--- src/rtl/cpu_controller_mem_if.sv ---
// Decoder/datapath command bus for cpu_controller_mem, plus a state debug tap.
// Level-only bus: no valid/ready handshake; every field is a Moore output sampled by the datapath each clock.
interface cpu_controller_mem_if;
    logic [2:0]  opcode;
    logic [1:0]  ALU_op;
    logic        load_pc;
    logic        clear_pc;
    logic        load_ir;
    logic        load_addr;
    logic        sel_addr;
    logic        ram_w_en;
    logic [1:0]  reg_sel;
    logic [1:0]  wb_sel;
    logic        w_en;
    logic        en_A;
    logic        en_B;
    logic        en_C;
    logic        en_status;
    logic        sel_A;
    logic        sel_B;
    logic        halted;
    logic        illegal;
    logic [15:0] instr_count;
    logic [4:0]  state_dbg;

    modport master (
        input  opcode, ALU_op,
        output load_pc, clear_pc, load_ir, load_addr, sel_addr, ram_w_en,
        output reg_sel, wb_sel, w_en, en_A, en_B, en_C, en_status,
        output sel_A, sel_B, halted, illegal, instr_count, state_dbg
    );

    modport slave (
        output opcode, ALU_op,
        input  load_pc, clear_pc, load_ir, load_addr, sel_addr, ram_w_en,
        input  reg_sel, wb_sel, w_en, en_A, en_B, en_C, en_status,
        input  sel_A, sel_B, halted, illegal, instr_count, state_dbg
    );
endinterface

--- src/rtl/cpu_controller_mem.sv ---
// Multicycle CPU control FSM with memory-latency waits, LDR/STR sequencing, sticky HALT.
// Optional retired-instruction counter enabled by macro CPU_CTRL_INSTR_COUNT_EN.
module cpu_controller_mem #(
    parameter int MEM_LAT = 1,
    parameter int WR_LAT  = 1
) (
    input  logic                 clk,
    input  logic                 rst,
    cpu_controller_mem_if.master bus
);

    typedef enum logic [4:0] {
        S_RST, S_FETCH, S_PCINC, S_DECODE, S_MI, S_A, S_B, S_C, S_WB, S_S,
        S_CA, S_AD, S_MR, S_LW, S_BD, S_CD, S_MW, S_ILL, S_HALT
    } state_t;

    // Instruction class latched in DECODE; steers the shared A/B/C/AD steps.
    typedef enum logic [2:0] {K_ALU, K_MOV, K_CMP, K_LDR, K_STR} kind_t;

    localparam logic [3:0] MEM_LAST = 4'(MEM_LAT - 1);
    localparam logic [3:0] WR_LAST  = 4'(WR_LAT - 1);

    state_t     state_q, state_d;
    kind_t      kind_q, kind_d;
    logic [3:0] cnt_q, cnt_d;

    always_comb begin
        state_d = state_q;
        kind_d  = kind_q;
        cnt_d   = 4'd0;
        case (state_q)
            S_RST:    state_d = S_FETCH;
            S_FETCH: begin
                if (cnt_q == MEM_LAST) state_d = S_PCINC;
                else                   cnt_d   = cnt_q + 4'd1;
            end
            S_PCINC:  state_d = S_DECODE;
            S_DECODE: begin
                casez ({bus.opcode, bus.ALU_op})
                    5'b110_10: state_d = S_MI;
                    5'b110_00, 5'b101_11: begin state_d = S_B; kind_d = K_MOV; end
                    5'b101_00, 5'b101_10: begin state_d = S_A; kind_d = K_ALU; end
                    5'b101_01: begin state_d = S_A; kind_d = K_CMP; end
                    5'b011_00: begin state_d = S_A; kind_d = K_LDR; end
                    5'b100_00: begin state_d = S_A; kind_d = K_STR; end
                    5'b111_??: state_d = S_HALT;
                    default:   state_d = S_ILL;
                endcase
            end
            S_A:  state_d = (kind_q == K_LDR || kind_q == K_STR) ? S_CA : S_B;
            S_B:  state_d = (kind_q == K_CMP) ? S_S : S_C;
            S_C:  state_d = S_WB;
            S_CA: state_d = S_AD;
            S_AD: state_d = (kind_q == K_LDR) ? S_MR : S_BD;
            S_MR: begin
                if (cnt_q == MEM_LAST) state_d = S_LW;
                else                   cnt_d   = cnt_q + 4'd1;
            end
            S_BD: state_d = S_CD;
            S_CD: state_d = S_MW;
            S_MW: begin
                if (cnt_q == WR_LAST) state_d = S_FETCH;
                else                  cnt_d   = cnt_q + 4'd1;
            end
            S_MI, S_WB, S_S, S_LW, S_ILL: state_d = S_FETCH;
            S_HALT:   state_d = S_HALT;
            default:  state_d = S_RST;
        endcase
    end

    always_ff @(posedge clk) begin
        if (rst) begin
            state_q <= S_RST;
            kind_q  <= K_ALU;
            cnt_q   <= 4'd0;
        end else begin
            state_q <= state_d;
            kind_q  <= kind_d;
            cnt_q   <= cnt_d;
        end
    end

    always_comb begin
        bus.load_pc   = 1'b0;
        bus.clear_pc  = 1'b0;
        bus.load_ir   = 1'b0;
        bus.load_addr = 1'b0;
        bus.sel_addr  = 1'b0;
        bus.ram_w_en  = 1'b0;
        bus.reg_sel   = 2'b00;
        bus.wb_sel    = 2'b00;
        bus.w_en      = 1'b0;
        bus.en_A      = 1'b0;
        bus.en_B      = 1'b0;
        bus.en_C      = 1'b0;
        bus.en_status = 1'b0;
        bus.sel_A     = 1'b0;
        bus.sel_B     = 1'b0;
        bus.halted    = 1'b0;
        bus.illegal   = 1'b0;
        case (state_q)
            S_RST:   begin bus.clear_pc = 1'b1; bus.load_pc = 1'b1; end
            S_FETCH: begin
                bus.sel_addr = 1'b1;
                bus.load_ir  = (cnt_q == MEM_LAST);
            end
            S_PCINC: bus.load_pc = 1'b1;
            S_MI:    begin bus.reg_sel = 2'b10; bus.wb_sel = 2'b10; bus.w_en = 1'b1; end
            S_A:     begin bus.en_A = 1'b1; bus.reg_sel = 2'b10; end
            S_B:     bus.en_B = 1'b1;
            // MOV/MVN pass B through the ALU with A forced to zero.
            S_C:     begin bus.en_C = 1'b1; bus.sel_A = (kind_q == K_MOV); end
            S_WB:    begin bus.w_en = 1'b1; bus.reg_sel = 2'b01; end
            S_S:     bus.en_status = 1'b1;
            S_CA:    begin bus.en_C = 1'b1; bus.sel_B = 1'b1; end
            S_AD:    bus.load_addr = 1'b1;
            S_LW:    begin bus.w_en = 1'b1; bus.reg_sel = 2'b01; bus.wb_sel = 2'b11; end
            S_BD:    begin bus.en_B = 1'b1; bus.reg_sel = 2'b01; end
            S_CD:    begin bus.en_C = 1'b1; bus.sel_A = 1'b1; end
            S_MW:    bus.ram_w_en = 1'b1;
            S_ILL:   bus.illegal = 1'b1;
            S_HALT:  bus.halted = 1'b1;
            default: ;
        endcase
    end

    assign bus.state_dbg = state_q;

`ifdef CPU_CTRL_INSTR_COUNT_EN
    logic [15:0] count_q, count_d;
    logic        retire;

    // Only completed instructions count: ILL and RST also enter FETCH but are excluded.
    assign retire = (state_d == S_FETCH) &&
                    (state_q == S_MI || state_q == S_WB || state_q == S_S ||
                     state_q == S_LW || state_q == S_MW);

    always_comb begin
        count_d = count_q;
        if (retire) count_d = count_q + 16'd1;
    end

    always_ff @(posedge clk) begin
        if (rst) count_q <= 16'd0;
        else     count_q <= count_d;
    end

    assign bus.instr_count = count_q;
`else
    assign bus.instr_count = 16'd0;
`endif

endmodule

--- src/flat_wrapper.sv ---
// flat-port wrapper written by rule: the top's interface ports become plain ports
module cpu_controller_mem_flat 
#(
    parameter int MEM_LAT = 1,
    parameter int WR_LAT  = 1
)
  (clk, rst, bus_opcode, bus_ALU_op, bus_load_pc, bus_clear_pc, bus_load_ir, bus_load_addr, bus_sel_addr, bus_ram_w_en, bus_reg_sel, bus_wb_sel, bus_w_en, bus_en_A, bus_en_B, bus_en_C, bus_en_status, bus_sel_A, bus_sel_B, bus_halted, bus_illegal, bus_instr_count, bus_state_dbg);
  cpu_controller_mem_if bus_i ();
  input  logic clk;
  input  logic rst;
  input wire logic [$bits(bus_i.opcode)-1:0] bus_opcode;
  input wire logic [$bits(bus_i.ALU_op)-1:0] bus_ALU_op;
  output wire logic [$bits(bus_i.load_pc)-1:0] bus_load_pc;
  output wire logic [$bits(bus_i.clear_pc)-1:0] bus_clear_pc;
  output wire logic [$bits(bus_i.load_ir)-1:0] bus_load_ir;
  output wire logic [$bits(bus_i.load_addr)-1:0] bus_load_addr;
  output wire logic [$bits(bus_i.sel_addr)-1:0] bus_sel_addr;
  output wire logic [$bits(bus_i.ram_w_en)-1:0] bus_ram_w_en;
  output wire logic [$bits(bus_i.reg_sel)-1:0] bus_reg_sel;
  output wire logic [$bits(bus_i.wb_sel)-1:0] bus_wb_sel;
  output wire logic [$bits(bus_i.w_en)-1:0] bus_w_en;
  output wire logic [$bits(bus_i.en_A)-1:0] bus_en_A;
  output wire logic [$bits(bus_i.en_B)-1:0] bus_en_B;
  output wire logic [$bits(bus_i.en_C)-1:0] bus_en_C;
  output wire logic [$bits(bus_i.en_status)-1:0] bus_en_status;
  output wire logic [$bits(bus_i.sel_A)-1:0] bus_sel_A;
  output wire logic [$bits(bus_i.sel_B)-1:0] bus_sel_B;
  output wire logic [$bits(bus_i.halted)-1:0] bus_halted;
  output wire logic [$bits(bus_i.illegal)-1:0] bus_illegal;
  output wire logic [$bits(bus_i.instr_count)-1:0] bus_instr_count;
  output wire logic [$bits(bus_i.state_dbg)-1:0] bus_state_dbg;
  assign bus_i.opcode = bus_opcode;
  assign bus_i.ALU_op = bus_ALU_op;
  assign bus_load_pc = bus_i.load_pc;
  assign bus_clear_pc = bus_i.clear_pc;
  assign bus_load_ir = bus_i.load_ir;
  assign bus_load_addr = bus_i.load_addr;
  assign bus_sel_addr = bus_i.sel_addr;
  assign bus_ram_w_en = bus_i.ram_w_en;
  assign bus_reg_sel = bus_i.reg_sel;
  assign bus_wb_sel = bus_i.wb_sel;
  assign bus_w_en = bus_i.w_en;
  assign bus_en_A = bus_i.en_A;
  assign bus_en_B = bus_i.en_B;
  assign bus_en_C = bus_i.en_C;
  assign bus_en_status = bus_i.en_status;
  assign bus_sel_A = bus_i.sel_A;
  assign bus_sel_B = bus_i.sel_B;
  assign bus_halted = bus_i.halted;
  assign bus_illegal = bus_i.illegal;
  assign bus_instr_count = bus_i.instr_count;
  assign bus_state_dbg = bus_i.state_dbg;
  cpu_controller_mem #(.MEM_LAT(MEM_LAT), .WR_LAT(WR_LAT)) u_core (.clk(clk), .rst(rst), .bus(bus_i));
endmodule
--- config.mk ---
export PLATFORM = asap7
export DESIGN_NAME = cpu_controller_mem_flat
export DESIGN_NICKNAME = d
export VERILOG_FILES = /design/src/rtl/cpu_controller_mem_if.sv /design/src/rtl/cpu_controller_mem.sv /design/src/flat_wrapper.sv
export SDC_FILE = /design/constraint.sdc
export NUM_CORES = 1
export LEC_CHECK = 0
export ABC_AREA = 1
export BUFFER_PORTS_ARGS = -buffer_cell BUFx3_ASAP7_75t_R
export CORE_MARGIN = 1.2
export CORE_UTILIZATION = 47
export CORNER = TC
export DETAILED_ROUTE_END_ITERATION = 10
export PLACE_DENSITY_LB_ADDON = 0.08
export SKIP_LAST_GASP = 1
export SYNTH_ARGS = -nofsm -noshare
export SYNTH_HDL_FRONTEND = slang
export SYNTH_SLANG_ARGS = --single-unit
--- constraint.sdc ---
# times in ps, capacitances in fF
create_clock -name clk -period 220 [get_ports clk]
set_input_delay 44 -clock clk [delete_from_list [all_inputs] [get_ports clk]]
set_output_delay 44 -clock clk [all_outputs]
set_load 5 [all_outputs]
==> results_dict.tcl, run 1 <==
set metrics [dict create \
    core-area_um2 39.23 \
    intPower_uw 220.9 \
    synth_simple_gate_area_share_pct 47.73 \
    hold_depth 2 \
    htree_levels 1 \
    slew_headroom_pct 81.24 \
    cts_tree "built" \
    reg2reg_from "u_core.bus.state_dbg[4]" \
    finalSetupViolCount 33 \
    powerDensity_nw_per_um2 12200 \
    dpl.cell_count 289 \
    hpwl_um 370.7 \
    grt_pass1_wl_um 731 \
    vias 1704 \
    start_util_pct 49.20 \
    fin_area_um2 31.42 \
    postCtsHoldBufs 0 \
    dieArea_um2 77.58 \
    m4_usage_pct 2.328 \
    wl_um 480 \
    whs_endpoint "u_core.bus.state_dbg[3]" \
    fin_cells 319 \
    max_freq_ghz 3.507 \
    violations "setup timing" \
    outcome "finished, violations left" \
    track_usage_pct 7.313 \
    clock_sinks 12 \
    swShare_pct 42.39 \
    first_pass_iters 3 \
    tns_ps -1426 \
    synth_adder_area_share_pct 0 \
    crit_fanout 4 \
    grt_busiest_layer "M3" \
    nets 281 \
    yosysTopAreaCell "DFFHQNx1" \
    syn_inst 184 \
    reg2reg_depth 8 \
    dieWidth_um 8.808 \
    ys_types 27 \
    critPathArrivalTime_ps 241 \
    grt_pass1_vias 1674 \
    portBuffers 30 \
    crit_path_end_kind "output port" \
    slew_violations 0 \
    seqPwrFrac_pct 20.6 \
    timing.hold.ws_ps 11.38 \
    netSwitchingPower_uw 162.5 \
    hold_class "in -> reg" \
    use_m2_pct 12.85 \
    gp_congestion 0.4922 \
    synthToLayoutAreaGrowth_pct 62.76 \
    hold_violations 0 \
    insertion_delay_ps 41 \
    worstSetupPathType "reg -> out" \
    io_pins 47 \
    drt_iter0_markers 4 \
    cp.required_ps 176 \
    drc 0 \
    total_power_uw 383.4 \
    root_buffer "BUFx2" \
    grt_util_m3_pct 16.97 \
    skew_ps 3.140 \
    post-route-period-util_pct 129.6 \
    synth.avg_cell_area_um2 0.1049 \
    peakVddDrop_mv 6.019 \
    path_clk_slew_ps 20 \
    worstMarginPinSlew_ps 60.02 \
    pwr-share-comb_pct 69.2 \
    hold_path.startpoint "rst" \
    synthTopCellsByArea "DFFHQNx1 18%, NAND2x1 14%, OAI21x1 9.1%, NOR2x1 8.6%, BUFx2 6.0%" \
    clockBufferDepth 2 \
    yosysTopAreaCellShare_pct 18.13 \
    syn_area_um2 19.30 \
    synth-xor-area-share_pct 0.8308 \
    postPlaceCellArea_um2 26.17 \
    p_leak_nw 39.87 \
    grt_max_degree 9 \
    setup_slack_ps -65.13 \
    cp-start-kind "flop" \
    synth-seq-cells 12 \
    drive_above_1_share_pct 56.78 \
    post-route-min-period_ps 285.1 \
    num_rows 23 \
    synth_comb_area_leader "simple AND/OR/NAND/NOR gates" \
    rsz0062_at_grt "yes" \
    wl_per_cell_um 1.505 \
    die_y_um 8.808 \
    yosysWarnings 1 \
    maxCapViolCount 0 \
    routed_via_density 5.342 \
    grt_remaining_overflow 0 \
    drtAntennaViolNets 0 \
    synth-compound-area-share_pct 18.73 \
    clock_power_share_pct 10.2 \
    r2r_end "u_core.cnt_q[2]" \
    ys_seq_area_share_pct 18.13 \
    antenna_cells 0 \
    r2r_setup_slack_ps -36 \
    numCtsBuffers 3 \
]
logic make-up after synthesis:
family                    count (synthesis)
buffers and inverters                    46
AOI/OAI and AO/OA                        32
xor gates and xnor gates                  1
and+or+nand+nor                          92
other                                     1
DFF                                      12
flip-flops by register name, summed over array words and instances, names as in the netlist:
| name | count |
|---|---|
| u_core.bus.state_dbg | 5 |
| u_core.cnt_q | 4 |
| u_core.kind_q | 3 |
power groups by stage:
stage,logic [mW],clock network [mW],registers [mW]
2_1_floorplan,0.133,0,0.0800
3_3_place_gp,0.195,0,0.0807
3_5_place_dp,0.196,0,0.0808
4_1_cts,0.234,0.0395,0.0780
5_1_grt,0.274,0.0422,0.0797
6_report,0.265,0.0390,0.0791
synthesized netlist by cell type (all sizes together):
master  instances
AO21            3
AND3            8
AO32            2
TIELO           1
AND4            2
BUF            18
OAI21          15
OR3             2
OA21            2
INV            28
AOI21          10
NAND2          32
AND2           15
NOR2           22
OR2             2
NAND3           4
NOR3            5
DFFHQN         12
XOR2            1
layout make-up:
class,instances,area [um2]
sequential,12,3.543
multi-input combinational,125,14.52
fill,192,7.815
tap,46,1.341
tie,16,0.6998
timing repair buffer,88,9.390
inverter,28,1.633
clock buffer,4,0.2916
critical path, stage by stage (launching register included):
cell	delay (ps)
DFFHQNx1	68
BUFx6f	28
NAND2x2	18
NOR2x2	21
AND2x4	26
AND2x4	19
BUFx6f	18
cells in the final DEF, fill, tap and decap left out, types with 4 or more instances in the layout:
cell type	netlist	routed
INVx1	18	12
INVx2	7	9
AOI21x1	10	10
BUFx2	16	4
INVx3	2	4
DFFHQNx1	12	9
NOR3x1	5	5
NOR2x1	19	14
NAND2x1	31	21
NAND2x2	1	11
AND3x1	8	5
TIELOx1	1	16
OAI21x1	15	15
BUFx6f	0	29
NOR2x2	3	8
AND2x4	2	7
AND2x2	13	8
BUFx3	2	59
layer usage:
layer  part of all wire, %  wire length [um]
M7                       0                 0
M5                     5.0                24
M4                     8.1                39
M2                      32               155
M6                       0                 0
M3                      54               261
worst max path at each step:
stage | to | startpoint | slack, ps
2_1_floorplan | bus_en_C | u_core.bus.state_dbg[2] | -20
3_3_place_gp | u_core.bus.state_dbg[0] | u_core.bus.state_dbg[3] | -21
3_5_place_dp | u_core.bus.state_dbg[0] | u_core.bus.state_dbg[3] | -30
4_1_cts | bus_en_C | u_core.bus.state_dbg[3] | -62
5_1_grt | bus_en_C | u_core.bus.state_dbg[3] | -74
6_report | bus_load_ir | u_core.bus.state_dbg[2] | -65
per-stage QoR:
step                      setup slack, ps  util (%)
after floorplan                    -19.68         -
final                              -65.13     80.08
after global routing               -74.00     80.08
after detailed placement           -30.25     66.70
after CTS                          -62.43     75.99
after global placement             -20.73     66.70
timing repair:
action / in CTS / in global routing
setup buffers: 18 / 12
endpoints found under the setup margin: 33 / 35
resized for setup: 49 / 21
pin swaps: 29 / 15
(Power assumes the default switching activity.)
==> run 2: changes to the inputs <==
REMOVE_ABC_BUFFERS = 1   (was default)
==> results_dict.tcl, run 2 (synthesis gave the netlist of run 1 again) <==
set metrics [dict create \
    clockBufferDepth 2 \
    wl_um 479 \
    cts_tree "built" \
    p_leak_nw 36.34 \
    crit_path_end_kind "output port" \
    final_cell_mix "57 x BUFx3, 21 x NAND2x1, 20 x BUFx6f, 16 x INVx1, 16 x TIELOx1" \
    violations "setup timing" \
    grt_pass1_wl_um 744 \
    netSwitchingPower_uw 159.3 \
    wl_per_cell_um 1.545 \
    postCtsHoldBufs 0 \
    nets 272 \
    drt_iter0_markers 12 \
    synthToLayoutAreaGrowth_pct 55.59 \
    outcome "finished, violations left" \
    cp.required_ps 176 \
    fillers 198 \
    pwr-share-comb_pct 66.6 \
    grt_remaining_overflow 0 \
    insertion_delay_ps 41 \
    drtAntennaViolNets 0 \
    path_clk_slew_ps 23 \
    first_pass_iters 3 \
    grt_pass1_vias 1681 \
    slew_violations 0 \
    dieWidth_um 8.808 \
    peakVddDrop_mv 3.456 \
    fin_area_um2 30.03 \
    rsz0062_at_grt "yes" \
    maxCapViolCount 0 \
    num_rows 23 \
    seqPwrFrac_pct 21.5 \
    drc 0 \
    io_pins 47 \
    start_util_pct 49.20 \
    root_buffer "BUFx2" \
    cp-start-kind "flop" \
    hold_violations 0 \
    tns_ps -1446 \
    critPathArrivalTime_ps 243 \
    largest_register_ffs 5 \
    crit_fanout 4 \
    skew_ps 2.605 \
    layout_commonest_cell "BUFx3" \
    intPower_uw 212.2 \
    post-route-min-period_ps 286.8 \
    hold_class "in -> reg" \
    vias 1681 \
    die_y_um 8.808 \
    worstSetupPathType "reg -> out" \
    clock_sinks 12 \
    fin_cells 310 \
    worstMarginPinSlew_ps 64.35 \
    powerDensity_nw_per_um2 12370 \
    track_usage_pct 7.414 \
    dp_slack_ps -32.55 \
    routed_via_density 5.423 \
    multi_input_area_um2 14.46 \
    slew_headroom_pct 79.89 \
    postPlaceCellArea_um2 25.47 \
    drive_above_1_share_pct 53.79 \
    antenna_cells 0 \
    max_freq_ghz 3.487 \
    htree_levels 1 \
    dieArea_um2 77.58 \
    portBuffers 30 \
    final-seq-area_um2 3.543 \
    finalSetupViolCount 34 \
    hpwl_um 366.8 \
    numCtsBuffers 3 \
    dpl.cell_count 288 \
    clock_power_share_pct 11.9 \
    setup_slack_ps -66.76 \
    post-route-period-util_pct 130.3 \
    grt_max_degree 9 \
    gp_congestion 0.5229 \
    core-area_um2 39.23 \
    swShare_pct 42.88 \
]
==> run 2: repair_timing <==
action,CTS,global route
gates resized for setup,48,21
setup buffers,13,11
pin swaps,15,20
cloned,0,0
setup endpoints to repair,34,34
==> run 2: cell type report <==
cell class	instances	share of cell area, %
inverters	28	5.049
repair buffers	79	27.09
multi-input cells	125	48.16
flip-flops and latches	12	11.80
clock buffers	4	1.117
well taps	46	4.466
tie cells	16	2.330
==> run 2: per-layer routing <==
layer	share of wire, %	track usage [%]	wire (um)	up-vias
M7	0	0	0	-
M6	0	0	0	0
M5	4.4	2.648	21	0
M4	6.7	2.434	32	24
M3	54	16.81	259	80
M2	35	13.78	166	871
M1	-	-	-	706
==> run 2: critical path, cell delays in order, from the launching register on <==
cell      delay [ps]
DFFHQNx2          76
INVx2             20
AND3x2            43
NAND2x2           18
NAND3x2           16
BUFx3             27
==> run 2: final timing paths <==
check	from	endpoint	slack (ps)	cells past startpoint
setup / recovery	u_core.bus.state_dbg[2]	bus_w_en	-67	5
hold / removal	rst	u_core.bus.state_dbg[2]	9	2
setup reg to reg	u_core.bus.state_dbg[3]	u_core.cnt_q[3]	-43	9
hold reg to reg	u_core.kind_q[0]	u_core.kind_q[0]	64	1
==> run 2: per-stage QoR <==
step	hold WS, ps	total power [mW]	util [%]
floorplan	38.71	0.2010	-
CTS	11.62	0.3463	73.21
detailed placement	60.13	0.2651	64.92
finish	9.488	0.3715	76.55
global route	8.648	0.3833	76.55
global placement	60.70	0.2639	64.92
==> run 2: power by group through the flow <==
stage	sequential (mW)	combinational, mW	clock, mW
after detailed placement	0.0814	0.184	0
after CTS	0.0793	0.222	0.0451
final	0.0798	0.247	0.0443
after floorplan	0.0827	0.118	0
after global routing	0.0802	0.256	0.0473
after global placement	0.0814	0.183	0
